## src/rtl/sha256_msg_schedule.sv

```systemverilog
// ============================================================================
//  Module   : sha256_msg_schedule
//  Purpose  : Expands each padded 512-bit SHA-256 message block into the 64
//             schedule words W0..W63 and emits one 32-bit word per handshake.
//             A 16-word sliding window holds all the state needed.
//  Options  : `define SHA256_MSG_SCHEDULE_IDX_EN adds port data_out_idx, the
//             index t of the word currently on data_out.
//  Revision : 1.0 - initial release
// ============================================================================
`default_nettype none

module sha256_msg_schedule (
  input  logic         clk,
  input  logic         nrst,
  input  logic         en,
  input  logic         sync_rst,
  input  logic [511:0] data_in,
  input  logic         data_in_last,
  input  logic         data_in_valid,
  output logic         data_in_ready,
  output logic [31:0]  data_out,
  output logic         data_out_last,
  output logic         data_out_valid,
  input  logic         data_out_ready
`ifdef SHA256_MSG_SCHEDULE_IDX_EN
  ,
  output logic [5:0]   data_out_idx
`endif
);

  typedef enum logic [0:0] {
    S_IDLE = 1'b0,
    S_EMIT = 1'b1
  } state_t;

  localparam logic [5:0] C_T_LAST = 6'd63;
  localparam logic [5:0] C_T_SHIFT = 6'd15;

  state_t      r_state;
  logic [5:0]  r_t;
  logic [31:0] r_win [16];
  logic [31:0] r_data;
  logic        r_valid;
  logic        r_last;
  logic        r_blk_last;

  logic [31:0] w_blk [16];
  logic [31:0] w_new;
  logic [31:0] w_next_word;
  logic [5:0]  w_t_next;
  logic        w_out_hs;
  logic        w_wrap;
  logic        w_in_hs;

  // small sigma functions of the SHA-256 schedule
  function automatic logic [31:0] f_sig0(input logic [31:0] x);
    f_sig0 = {x[6:0], x[31:7]} ^ {x[17:0], x[31:18]} ^ {3'b000, x[31:3]};
  endfunction

  function automatic logic [31:0] f_sig1(input logic [31:0] x);
    f_sig1 = {x[16:0], x[31:17]} ^ {x[18:0], x[31:19]} ^ {10'd0, x[31:10]};
  endfunction

  // word 0 of the block sits in the most significant bits (big-endian)
  generate
    for (genvar gi = 0; gi < 16; gi++) begin : g_blk
      assign w_blk[gi] = data_in[511 - 32*gi -: 32];
    end
  endgenerate

  // once the window holds W(t-15)..W(t), slots 0/1/9/14 feed W(t+1)
  assign w_new       = f_sig1(r_win[14]) + r_win[9] + f_sig0(r_win[1]) + r_win[0];
  assign w_t_next    = r_t + 6'd1;
  assign w_next_word = (r_t < C_T_SHIFT) ? r_win[w_t_next[3:0]] : w_new;

  assign w_out_hs = r_valid & en & data_out_ready;
  assign w_wrap   = (r_t == C_T_LAST) & w_out_hs;

  // ready in IDLE, or when W63 leaves this cycle so the next block loads bubble-free
  assign data_in_ready = en & ((r_state == S_IDLE) | w_wrap);
  assign w_in_hs       = data_in_valid & data_in_ready;

  assign data_out       = r_data;
  assign data_out_last  = r_last;
  assign data_out_valid = r_valid & en;
`ifdef SHA256_MSG_SCHEDULE_IDX_EN
  assign data_out_idx   = r_t;
`endif

  // block load, word sequencing and window shifting
  always_ff @(posedge clk or negedge nrst) begin
    if (!nrst) begin
      r_state    <= S_IDLE;
      r_t        <= 6'd0;
      r_data     <= 32'd0;
      r_valid    <= 1'b0;
      r_last     <= 1'b0;
      r_blk_last <= 1'b0;
      for (int i = 0; i < 16; i++) r_win[i] <= 32'd0;
    end else if (sync_rst) begin
      r_state    <= S_IDLE;
      r_t        <= 6'd0;
      r_data     <= 32'd0;
      r_valid    <= 1'b0;
      r_last     <= 1'b0;
      r_blk_last <= 1'b0;
      for (int i = 0; i < 16; i++) r_win[i] <= 32'd0;
    end else if (en) begin
      if (w_in_hs) begin
        r_state    <= S_EMIT;
        r_t        <= 6'd0;
        r_data     <= w_blk[0];
        r_valid    <= 1'b1;
        r_last     <= 1'b0;
        r_blk_last <= data_in_last;
        for (int i = 0; i < 16; i++) r_win[i] <= w_blk[i];
      end else if (w_out_hs) begin
        if (r_t == C_T_LAST) begin
          r_state <= S_IDLE;
          r_valid <= 1'b0;
          r_last  <= 1'b0;
        end else begin
          r_t    <= w_t_next;
          r_data <= w_next_word;
          r_last <= r_blk_last & (w_t_next == C_T_LAST);
          if (r_t >= C_T_SHIFT) begin
            for (int i = 0; i < 15; i++) r_win[i] <= r_win[i+1];
            r_win[15] <= w_new;
          end
        end
      end
    end
  end

endmodule

`default_nettype wire

```

## config.mk

```make
export PLATFORM = ihp-sg13g2
export DESIGN_NAME = sha256_msg_schedule
export DESIGN_NICKNAME = d
export VERILOG_FILES = /design/src/rtl/sha256_msg_schedule.sv
export SDC_FILE = /design/constraint.sdc
export NUM_CORES = 2
export LEC_CHECK = 0
export ABC_AREA = 1
export BUFFER_PORTS_ARGS = -buffer_cell sg13g2_buf_2
export CAP_MARGIN = 10
export CORE_ASPECT_RATIO = 1.75
export CORE_UTILIZATION = 34
export CTS_CLUSTER_SIZE = 4
export DETAILED_ROUTE_END_ITERATION = 8
export MAX_ROUTING_LAYER = Metal4
export SLEW_MARGIN = 20
export SYNTH_ARGS = -nofsm -noshare
export SYNTH_HDL_FRONTEND = slang
export SYNTH_SLANG_ARGS = --single-unit
```

## constraint.sdc

```tcl
create_clock -name clk -period 2.7 [get_ports clk]
set_clock_uncertainty 0.05 [all_clocks]
set_input_delay 0.54 -clock clk [delete_from_list [all_inputs] [get_ports clk]]
set_output_delay 0.54 -clock clk [all_outputs]
set_load 0.01 [all_outputs]
```

==> metrics.md <==
| Metric | Value |
|---|---|
| Post-synth top flop | dfrbpq_1 |
| Largest net degree at the start of global routing | 17 |
| Sw frac | about a third |
| Yosys top cell by area | dfrbpq_1 |
| Gr usage total | 21.17% |
| Max stage delay cell, worst path | xor2_1 |
| Die Y | roughly 590 um |
| Clock group share of total power | a little under a third |
| DRC Markers | 0 |
| N_taps | 0 |
| Number of fill cells | 10507 |
| Largest stage delay, worst path | roughly 0.22 ns |
| Share of cells above drive strength 1 | 19.89% |
| Area share of the largest cell type after synthesis | between 40% and 50% |
| Synthesized area | 59280 sq um |
| Combinational group share of total power | 37.6% |
| DRT Wirelength | 252400 um |
| Max-cap violations | 0 |
| Sink Count | ~550 |
| Synth Instances | ~4000 |
| First-pass GRT wire length | roughly 340000 um |
| Vias | between 30000 and 40000 |
| Seq pwr share | around a third |
| Number of routed nets with antenna violations | 0 |
| Yosys cell types | 30 |
| # H-tree levels | 5 |
| CTS tree | done |
| Final worst slack | -0.2812 ns |
| Tcrit/Tclk final | 110.4% |
| Setup crit start kind | register |
| Setup violators final | 33 |
| Core Box Area | ~170000 sq um |
| Max-fanout violation count | 1 |
| Worst EP required | 2.92 ns |
| Post-DR wirelength/cell | 48.10 um |
| Sequential fraction of the synthesis area | a little under half |
| Row cnt | 145 |
| Clock-pin slew on the worst setup and hold paths | 0.02 ns |
| Slew Viols, Final | 0 |
| Final Power | 47720 uW |
| Post-DP Area | roughly 68000 sq um |
| Worst-Skew Late Latency | 0.41 ns |
| DR iter-0 viols | about 4400 |
| HP Class | input pin to register |
| Power Density | 615.9 nW/um^2 |
| Starting Density | 34.29% |
| I/O pin count | 554 |
| Root Driver | buf_16 |
| WP data arrival | 3.20 ns |
| Final min period | around 3.0 ns |
| Final GP Congestion | around 0.84 |
| Peak supply drop | 24.54 mV |
| Setup tns final | -5.999 ns |
| Outcome | finished, violations left |
| Routed vias/inst | 7.404 |
| Place WS | -0.1720 ns |
| Failing checks | fanout limit, setup timing |
| Final instance area | 77480 sq um |
| Rel. slew slack | 82.13% |
| Ys Warns | 1 |
| Avg Inst Size Synth | 14.78 sq um |
| Fin nets | between 5000 and 6000 |
| Setup Crit Path Kind | register to register |
| Unrepaired setup endpoints after global routing | true |
| Clock Path Buffers | 4 |
| N_diodes | 0 |
| Worst path most repeated cell | nand2_2 |
| Chip width | around 350 um |
| Vias in the first global route | 35588 |
| Synth Register Bits | 553 |
| CTS buffer count | approximately 190 |
| Slew of the pin with the lowest slew margin | between 0.4 and 0.5 ns |
| Overflow after GRT | 0 |
| Die area | just over 200000 sq um |
| Top post-synthesis cells by count | 772 x a22oi_1, 614 x a21oi_1, 562 x nor2_1 |
| Initial antenna violation count | 0 |
| HPWL Detailed | ~210000 um |
| Hold Vio Cnt, Final | 0 |
| Critical Path Sink Type | register |
| Highest Clock Rate | between 0.3 and 0.4 GHz |
| Count leader, synth | a22oi_1 |
| Number of detailed-route iterations in the first pass | 6 |
| Pleak | about 6.5 uW |
| Area delta synth->final | 30.71% |
| Syn Nets | roughly 4500 |
| Worst-path maximum fanout | 3 |
| Final Util | between 40 and 50% |
| Synth area leaders | dfrbpq_1 46%, a22oi_1 14%, a21oi_1 9.4%, nor2_1 6.9%, buf_1 5.1% |
| Cell-internal power | between 30000 and 40000 uW |
| Net switching power figure | between 15000 and 20000 uW |
| IO Port Bufs | ~550 |
## flip-flops by register name, indices dropped and copies added (netlist names)
signal and flops:
r_blk_last 1, data_out_last 1, r_t 6, r_win 512
data_out 32, r_valid 1
## metrics by stage
step,std cells,hold WS [ns]
after floorplan,4010,0.2276
after global placement,4973,0.2349
after detailed placement,4976,0.2374
after CTS,5244,0.08143
after global routing,5248,0.09498
final,5248,0.2156
## worst paths after layout
| check | startpoint | cells past startpoint | slack, ns | end |
|---|---|---|---|---|
| max | r_win[193] | 37 | -0.28 | data_out[24] |
| min | sync_rst | 2 | 0.22 | r_valid |
| max reg2reg | r_win[193] | 37 | -0.28 | data_out[24] |
| min reg2reg | data_out[19] | 2 | 0.25 | data_out[19] |
| max in group asynchronous | nrst | 5 | 1.32 | r_win[336] |
| min in group asynchronous | nrst | 2 | 0.55 | r_win[93] |
## critical path: cells and delay by family (launching register included)
| kind | cells | cell delay (ns) |
|---|---|---|
| compound gates | 2 | 0.22 |
| xor+xnor | 2 | 0.32 |
| buf+inv | 1 | 0.07 |
| flops | 1 | 0.19 |
| simple gates | 32 | 2.01 |
## power groups by stage
stage	logic [uW]	registers [uW]	clock network, uW
global placement	15500	15200	0
CTS	16800	15200	14400
floorplan	10400	14100	0
global route	19400	15400	14800
detailed placement	15700	15200	0
finish	17900	15200	14500
## placed cells by master, fill, tap and decap left out, drive strengths merged
cell type / netlist / routed
a221oi: 6 / 6
a21o: 3 / 3
inv: 163 / 165
o21ai: 59 / 59
nor2: 562 / 562
a22oi: 772 / 772
nor4: 1 / 1
xor2: 111 / 111
nand3: 261 / 261
or2: 2 / 2
xnor2: 143 / 143
nand2b: 53 / 53
a21oi: 618 / 618
nor2b: 21 / 21
dfrbpq: 553 / 553
nand3b: 1 / 1
nand2: 206 / 206
nor3: 2 / 2
and2: 18 / 18
buf: 455 / 1691
## per-layer routing
| metal | GRT usage [%] | wire length [um] | up-vias |
|---|---|---|---|
| Metal5 | - | 0 | - |
| Metal4 | 4.198 | 39670 | 0 |
| Metal3 | 23.30 | 107800 | 3174 |
| Metal2 | 35.54 | 104900 | 18528 |
| Metal1 | - | - | 17156 |
## repair_timing
item / CTS / global route
hold buffers: 0 / 0
gates resized for setup: 27 / 45
pin swaps: 27 / 44
setup endpoints to repair: 79 / 379
hold endpoints to repair: 0 / 0
setup buffers: 69 / 43
## cells by family (layout without fill, tap and decap cells)
kind of cell,Yosys count,after routing,share of synthesized area [%]
buf+inv,618,1856,7.971
flops,553,553,45.72
compound gates,1458,1458,24.75
xor+xnor,254,254,6.223
simple gates,1127,1127,15.33
## final cells by class
class / count / area (sq um) / area share, %
Clock inverter: 2 / 12.70 / 0.01639
Timing Repair Buffer: 1492 / 12810 / 16.53
Multi-Input combinational cell: 2839 / 27630 / 35.66
Sequential cell: 553 / 27100 / 34.98
Clock buffer: 199 / 9027 / 11.65
Inverter: 163 / 898.1 / 1.159
Power figures use the tool's default switching activity.
